--- config.mk ---
export PLATFORM = ihp-sg13g2
export DESIGN_NAME = alu_issue_queue
export DESIGN_NICKNAME = d
export VERILOG_FILES = /design/src/rtl/alu_fu_pkg.sv /design/src/rtl/alu_issue_queue_pkg.sv /design/src/rtl/alu_iq_select.sv /design/src/rtl/alu_issue_queue.sv
export SDC_FILE = /design/constraint.sdc
export NUM_CORES = 2
export LEC_CHECK = 0
export ABC_CLOCK_PERIOD_IN_PS = 2700
export BUFFER_PORTS_ARGS = -buffer_cell sg13g2_buf_1
export CAP_MARGIN = 10
export CORE_AREA = 18 18 540 543
export DETAILED_ROUTE_END_ITERATION = 12
export DIE_AREA = 0 0 558 561
export PLACE_DENSITY = 0.58
export SYNTH_ARGS = -nofsm -noshare
export SYNTH_HDL_FRONTEND = slang
export SYNTH_HIERARCHICAL = 1
export SYNTH_SLANG_ARGS = --single-unit
--- constraint.sdc ---
create_clock -name clk -period 2.7 [get_ports clk]
set_input_delay 0.54 -clock clk [delete_from_list [all_inputs] [get_ports clk]]
set_output_delay 0.54 -clock clk [all_outputs]
set_load 0.02 [all_outputs]
--- src/rtl/alu_fu_pkg.sv ---
// rtl/alu_fu_pkg.sv - ALU functional-unit operand bundle shared by the ALU and its feeders
package alu_fu_pkg;

    localparam int XLEN   = 32;
    localparam int PREG_W = 6;

    typedef enum logic [3:0] {
        ALU_ADD  = 4'd0,
        ALU_SUB  = 4'd1,
        ALU_AND  = 4'd2,
        ALU_OR   = 4'd3,
        ALU_XOR  = 4'd4,
        ALU_SLL  = 4'd5,
        ALU_SRL  = 4'd6,
        ALU_SRA  = 4'd7,
        ALU_SLT  = 4'd8,
        ALU_SLTU = 4'd9
    } alu_op_t;

    typedef struct packed {
        alu_op_t           op;
        logic [PREG_W-1:0] prd;
        logic [XLEN-1:0]   rs1val;
        logic [XLEN-1:0]   rs2val;
    } fu_input_t;

endpackage

--- src/rtl/alu_issue_queue_pkg.sv ---
// rtl/alu_issue_queue_pkg.sv - queue entry, wakeup bus types and sizing defaults for alu_issue_queue
package alu_issue_queue_pkg;

    import alu_fu_pkg::*;

    localparam int ALU_IQ_DEPTH    = 8;
    localparam int ALU_IQ_WB_PORTS = 2;

    // Dispatched micro-op: the ALU payload plus source tags and their ready bits.
    typedef struct packed {
        fu_input_t         fu;
        logic [PREG_W-1:0] prs1;
        logic [PREG_W-1:0] prs2;
        logic              rs1_rdy;
        logic              rs2_rdy;
    } iq_entry_t;

    // One writeback broadcast: physical destination tag and its result value.
    typedef struct packed {
        logic              valid;
        logic [PREG_W-1:0] prd;
        logic [XLEN-1:0]   value;
    } wakeup_t;

endpackage

--- src/rtl/alu_iq_select.sv ---
// rtl/alu_iq_select.sv - oldest-ready picker for the ALU issue queue
//   ready_i : per-slot ready vector, bit 0 is the oldest slot
//   grant_o : one-hot grant of the lowest-index ready slot (all zero if none)
//   found_o : at least one slot is ready
module alu_iq_select #(
    parameter int DEPTH = 8
) (
    input  logic [DEPTH-1:0] ready_i,
    output logic [DEPTH-1:0] grant_o,
    output logic             found_o
);

    always_comb begin
        grant_o = '0;
        found_o = 1'b0;
        for (int i = 0; i < DEPTH; i++) begin
            if (ready_i[i] && !found_o) begin
                grant_o[i] = 1'b1;
                found_o    = 1'b1;
            end
        end
    end

endmodule

--- src/rtl/alu_issue_queue.sv ---
// rtl/alu_issue_queue.sv - out-of-order collapsing issue queue feeding the integer ALU
//   clk, rstn           : clock, asynchronous active-low reset
//   flush_i             : squash all queued entries and the issue register
//   disp_valid_i/_ready_o, disp_entry_i : dispatch handshake and micro-op
//   wb_i                : WB_PORTS writeback broadcasts used for operand wakeup
//   issue_valid_o/issue_ready_i, issue_o : registered micro-op to the ALU
// Optional feature macro: ALU_IQ_BYPASS_EN (empty-queue dispatch straight into the issue register)
module alu_issue_queue
    import alu_fu_pkg::*;
    import alu_issue_queue_pkg::*;
#(
    parameter int DEPTH    = ALU_IQ_DEPTH,
    parameter int WB_PORTS = ALU_IQ_WB_PORTS
) (
    input  logic                     clk,
    input  logic                     rstn,
    input  logic                     flush_i,
    input  logic                     disp_valid_i,
    output logic                     disp_ready_o,
    input  iq_entry_t                disp_entry_i,
    input  wakeup_t [WB_PORTS-1:0]   wb_i,
    output logic                     issue_valid_o,
    input  logic                     issue_ready_i,
    output fu_input_t                issue_o
);

    localparam int CW = $clog2(DEPTH + 1);

    iq_entry_t        slots_q [DEPTH];
    iq_entry_t        slots_d [DEPTH];
    iq_entry_t        slot_wk [DEPTH];
    iq_entry_t        disp_wk;
    logic [CW-1:0]    count_q, count_d;
    logic             issue_valid_q, issue_valid_d;
    fu_input_t        issue_q, issue_d;

    logic [DEPTH-1:0] ready_vec;
    logic [DEPTH-1:0] grant;
    logic             found;
    logic             select_en;
    logic             sel_fire;
    logic             disp_fire;
    logic             disp_write;
    logic             bypass;
    logic [CW-1:0]    wr_idx;
    fu_input_t        sel_fu;
    logic             shift_run;

    // Operand capture from the writeback buses. Ports are scanned from the
    // highest index down so the lowest-index match is the one that sticks.
    function automatic iq_entry_t capture(input iq_entry_t e, input wakeup_t [WB_PORTS-1:0] wb);
        iq_entry_t r;
        r = e;
        for (int k = WB_PORTS - 1; k >= 0; k--) begin
            if (wb[k].valid && !e.rs1_rdy && (wb[k].prd == e.prs1)) begin
                r.fu.rs1val = wb[k].value;
                r.rs1_rdy   = 1'b1;
            end
            if (wb[k].valid && !e.rs2_rdy && (wb[k].prd == e.prs2)) begin
                r.fu.rs2val = wb[k].value;
                r.rs2_rdy   = 1'b1;
            end
        end
        return r;
    endfunction

    always_comb begin
        for (int i = 0; i < DEPTH; i++) begin
            slot_wk[i] = capture(slots_q[i], wb_i);
        end
        disp_wk = capture(disp_entry_i, wb_i);
    end

    // Readiness looks only at registered ready bits, so a wakeup this cycle
    // becomes selectable next cycle.
    always_comb begin
        for (int i = 0; i < DEPTH; i++) begin
            ready_vec[i] = (CW'(i) < count_q) && slots_q[i].rs1_rdy && slots_q[i].rs2_rdy;
        end
    end

    alu_iq_select #(
        .DEPTH (DEPTH)
    ) u_select (
        .ready_i (ready_vec),
        .grant_o (grant),
        .found_o (found)
    );

    assign disp_ready_o = (count_q < CW'(DEPTH));
    assign select_en    = !issue_valid_q || issue_ready_i;
    assign sel_fire     = select_en && found;
    assign disp_fire    = disp_valid_i && disp_ready_o;

`ifdef ALU_IQ_BYPASS_EN
    // Empty queue means nothing older can be waiting, so a fully ready
    // dispatch may go straight to the ALU without breaking age order.
    assign bypass = disp_fire && (count_q == '0) && select_en
                    && disp_wk.rs1_rdy && disp_wk.rs2_rdy;
`else
    assign bypass = 1'b0;
`endif

    assign disp_write = disp_fire && !bypass && !flush_i;
    // The selected slot leaves in the same edge, so the tail moves down by one.
    assign wr_idx     = count_q - CW'(sel_fire);

    always_comb begin
        sel_fu = '0;
        for (int i = 0; i < DEPTH; i++) begin
            if (grant[i]) begin
                sel_fu = slots_q[i].fu;
            end
        end
    end

    // Collapse: every slot at or above the granted one takes its younger
    // neighbour; the dispatched entry then lands at the new tail.
    always_comb begin
        shift_run = 1'b0;
        for (int i = 0; i < DEPTH; i++) begin
            slots_d[i] = slot_wk[i];
        end
        for (int i = 0; i < DEPTH - 1; i++) begin
            shift_run = shift_run | (sel_fire & grant[i]);
            if (shift_run) begin
                slots_d[i] = slot_wk[i + 1];
            end
        end
        if (shift_run | (sel_fire & grant[DEPTH-1])) begin
            slots_d[DEPTH-1] = '0;
        end
        if (disp_write) begin
            for (int i = 0; i < DEPTH; i++) begin
                if (CW'(i) == wr_idx) begin
                    slots_d[i] = disp_wk;
                end
            end
        end
    end

    always_comb begin
        count_d = count_q - CW'(sel_fire) + CW'(disp_write);
        if (flush_i) begin
            count_d = '0;
        end
    end

    always_comb begin
        issue_valid_d = issue_valid_q;
        issue_d       = issue_q;
        if (flush_i) begin
            issue_valid_d = 1'b0;
        end else if (select_en) begin
            if (sel_fire) begin
                issue_d       = sel_fu;
                issue_valid_d = 1'b1;
            end else if (bypass) begin
                issue_d       = disp_wk.fu;
                issue_valid_d = 1'b1;
            end else begin
                issue_valid_d = 1'b0;
            end
        end
    end

    always_ff @(posedge clk or negedge rstn) begin
        if (!rstn) begin
            count_q       <= '0;
            issue_valid_q <= 1'b0;
            issue_q       <= '0;
            for (int i = 0; i < DEPTH; i++) begin
                slots_q[i] <= '0;
            end
        end else begin
            count_q       <= count_d;
            issue_valid_q <= issue_valid_d;
            issue_q       <= issue_d;
            for (int i = 0; i < DEPTH; i++) begin
                slots_q[i] <= slots_d[i];
            end
        end
    end

    assign issue_valid_o = issue_valid_q;
    assign issue_o       = issue_q;

endmodule

==> results.ini <==
[synth]
syn_area_sq_um = 122000
synthTopCellsByCount = 1074 x a22oi_1, 915 x o21ai_1, 783 x dfrbpq_1
syn-num-nets = 8299
postSynthCellCount = 8128
yosysUniqueCellTypes = 39
yosys.area.top_type = dfrbpq_1
yosysWarnings = 4
ys.flop_type = dfrbpq_1
yosysMostFrequentCell = a22oi_1
synth_top_area_frac = 0.315
synth_seq_cells = 783
ys_seq_area_frac = 0.315
synth_area_leaders = dfrbpq_1 31%, mux2_1 11%, a22oi_1 9.6%
avgSynthCellArea_sq_um = 15.0

[floorplanning]
initial_utilization = 0.448
die_x_microns = 558
io-pin-count = 247
die-area_sq_um = 313000
tap-cell-count = 0
core_area_sq_um = 272000
row_count = 138
die_h_microns = 561

[timing]
finalSetupTns_ps = 0
clock_skew_ps = 18.7
finalHoldViolCount = 0
setup_viol = 0
max_slew.worst_pin.slew_ps = 764
fin_crit_sh = 0.963
drv_fanout = 1
max_slew_margin = 0.695
drv_slew = 0
worst_slack_ps = 100
fmaxAchievable_ghz = 0.385
rsz0062_at_grt = false
layout_min_cycle_time_ps = 2600

[global_route]
overflow = 0
grt_pass1_wl_microns = 601000
grt_max_degree = 17
grt_pass1_vias = 69600
antenna_found_initial = 4
grt_usage = 0.173

[clocking]
cts_root_buf = buf_16
cts-htree-levels = 4
ctsHoldBuffers = 0
clock_latency_ps = 400
numCtsBuffers = 115
cts.sinks = 783
clkTransAtPathRegs_ps = 20
clk_path_buf_depth = 3
cts_tree = built

[power_and_ir_drop]
p_per_area_nw_per_um2 = 524
peakVddDrop_uv = 14700
switching_share = 0.363
p_leak_nw = 9560
seq_power_share = 0.375
p_int_mw = 43.6
pwr-share-clk = 0.160
comb_power_share = 0.465
switchingPower_mw = 24.8

[critical_path]
cp.arrival_ps = 2850
cp.required_ps = 2950
crit_path_max_fanout = 8
critPathCaptureType = flip-flop
critPathKind = flip-flop to flip-flop
start_kind = flip-flop
crit_chain = nor2_2 > a21oi_1 > or4_2 > nand2b_2 > buf_1 > nand3_1 > a21oi_1 > nor2_1 > buf_2 > buf_2 > o21ai_1 > o21ai_1
r2r_slack_ps = 100
cp.depth = 12
reg2reg_depth = 12
crit_family = simple AND/OR/NAND/NOR gates
crit_slowest_cell = nor2_1
slowest_delay_ps = 370
path_buf_inv = 3

[routing]
drc_errors = 0
first_iter_violations = 7918
antenna_left = 0
via_per_inst = 7.99
drt-total-wl_microns = 435000
post_drt_wl_per_cell_microns = 47.7
dr.pass1.iters = 5
vias = 73000

[cells_and_area]
syn_to_final_growth_pct = 7.00
postLayoutCellArea_sq_um = 131000
drive_above_1_share = 0.0858
final_nets = 9289

[place]
dpl_cell_area_sq_um = 125000
dp_slack_ps = -39.8
hpwl_microns = 355000
gp_congestion = 0.645
portBuffers = 246

[outcome]
violations = max-fanout violations
outcome = finished, violations left

[job]
max_cap_viol_count = 0

[hold_path]
hold_depth = 2
hold_class = flip-flop to flip-flop

==> worst reg2reg max path, delay by kind of cell (launching register included) <==
family | cells | stage delay (ps)
AOI/OAI and AO/OA | 4 | 450
buffers and inverters | 3 | 680
DFF | 1 | 240
and+or+nand+nor | 5 | 1090
==> path summary, 6_finish.rpt <==
check                                  from           end
worst min register to register  issue_o[20]   issue_o[20]
worst min-delay path            issue_o[20]   issue_o[20]
max in group asynchronous              rstn  slots_q[388]
worst max-delay path             count_q[3]  slots_q[591]
min in group asynchronous              rstn  slots_q[133]
worst max register to register   count_q[3]  slots_q[591]
==> state kept, by name, indices dropped and copies added, names as in the netlist <==
signal and count:
count_q 4, issue_o 74, issue_valid_o 1, slot_wk 176
slots_q 528
==> power by group through the flow <==
stage | Combinational [mW] | Sequential, mW | Clock, mW
2_1_floorplan | 22.2 | 24.8 | 0
3_3_place_gp | 30.1 | 25.7 | 0
3_5_place_dp | 30.6 | 25.7 | 0
4_1_cts | 30.8 | 25.6 | 10.8
5_1_grt | 33.8 | 26.0 | 11.2
6_report | 31.8 | 25.7 | 10.9
==> through the flow <==
step	instances	power [mW]	hold WS (ps)	utilization
final	9132	68.4	298	0.480
after global routing	9132	71.0	253	0.480
after CTS	9131	67.2	251	0.479
after detailed placement	9001	56.3	293	0.458
after global placement	8997	55.8	290	0.458
after floorplan	8128	47.0	281	-
==> layer usage <==
metal | up-vias | wire length [microns] | track usage
Metal1 | 32400 | - | -
Metal2 | 34700 | 169000 | 0.353
Metal3 | 5304 | 209000 | 0.306
Metal4 | 582 | 48300 | 0.0281
Metal5 | - | 9110 | 0.00887
==> area by class of cell <==
type                       instances  area (sq um)
clock buffer                     129          5850
timing repair buffer            2232         19700
clock inverter                     1          5.44
sequential                       783         38400
inverter                         310          1700
antenna                            1          5.44
multi-input combinational       5676         64900
fill                           16300        142000
==> cell families after synthesis <==
family                 count (synthesis)  synth area share
AO/OA/AOI/OAI                       2920             0.245
AND/OR/NAND/NOR                     1816             0.153
buffers and inverters               1669             0.154
flip-flops                           783             0.315
multiplexers                         720             0.107
XOR/XNOR                             220            0.0262
==> what timing repair did <==
item | in CTS | in global routing
pin swaps | 0 | 1
endpoints found under the setup margin | 35 | 140
setup buffers | 0 | 0
resized for setup | 2 | 9
gates cloned | 0 | 0
==> cells in the final DEF (no fill, tap or decap), drive strengths merged, types with 97 or more instances in the layout <==
| cell type | n |
|---|---|
| mux2 | 720 |
| a21o | 123 |
| xor2 | 141 |
| nand3 | 97 |
| nand3b | 475 |
| o21ai | 915 |
| buf | 2361 |
| a221oi | 151 |
| inv | 311 |
| nor4 | 418 |
| nor2 | 353 |
| a21oi | 657 |
| dfrbpq | 783 |
| nand2 | 164 |
| a22oi | 1074 |
(Power assumes the default switching activity.)
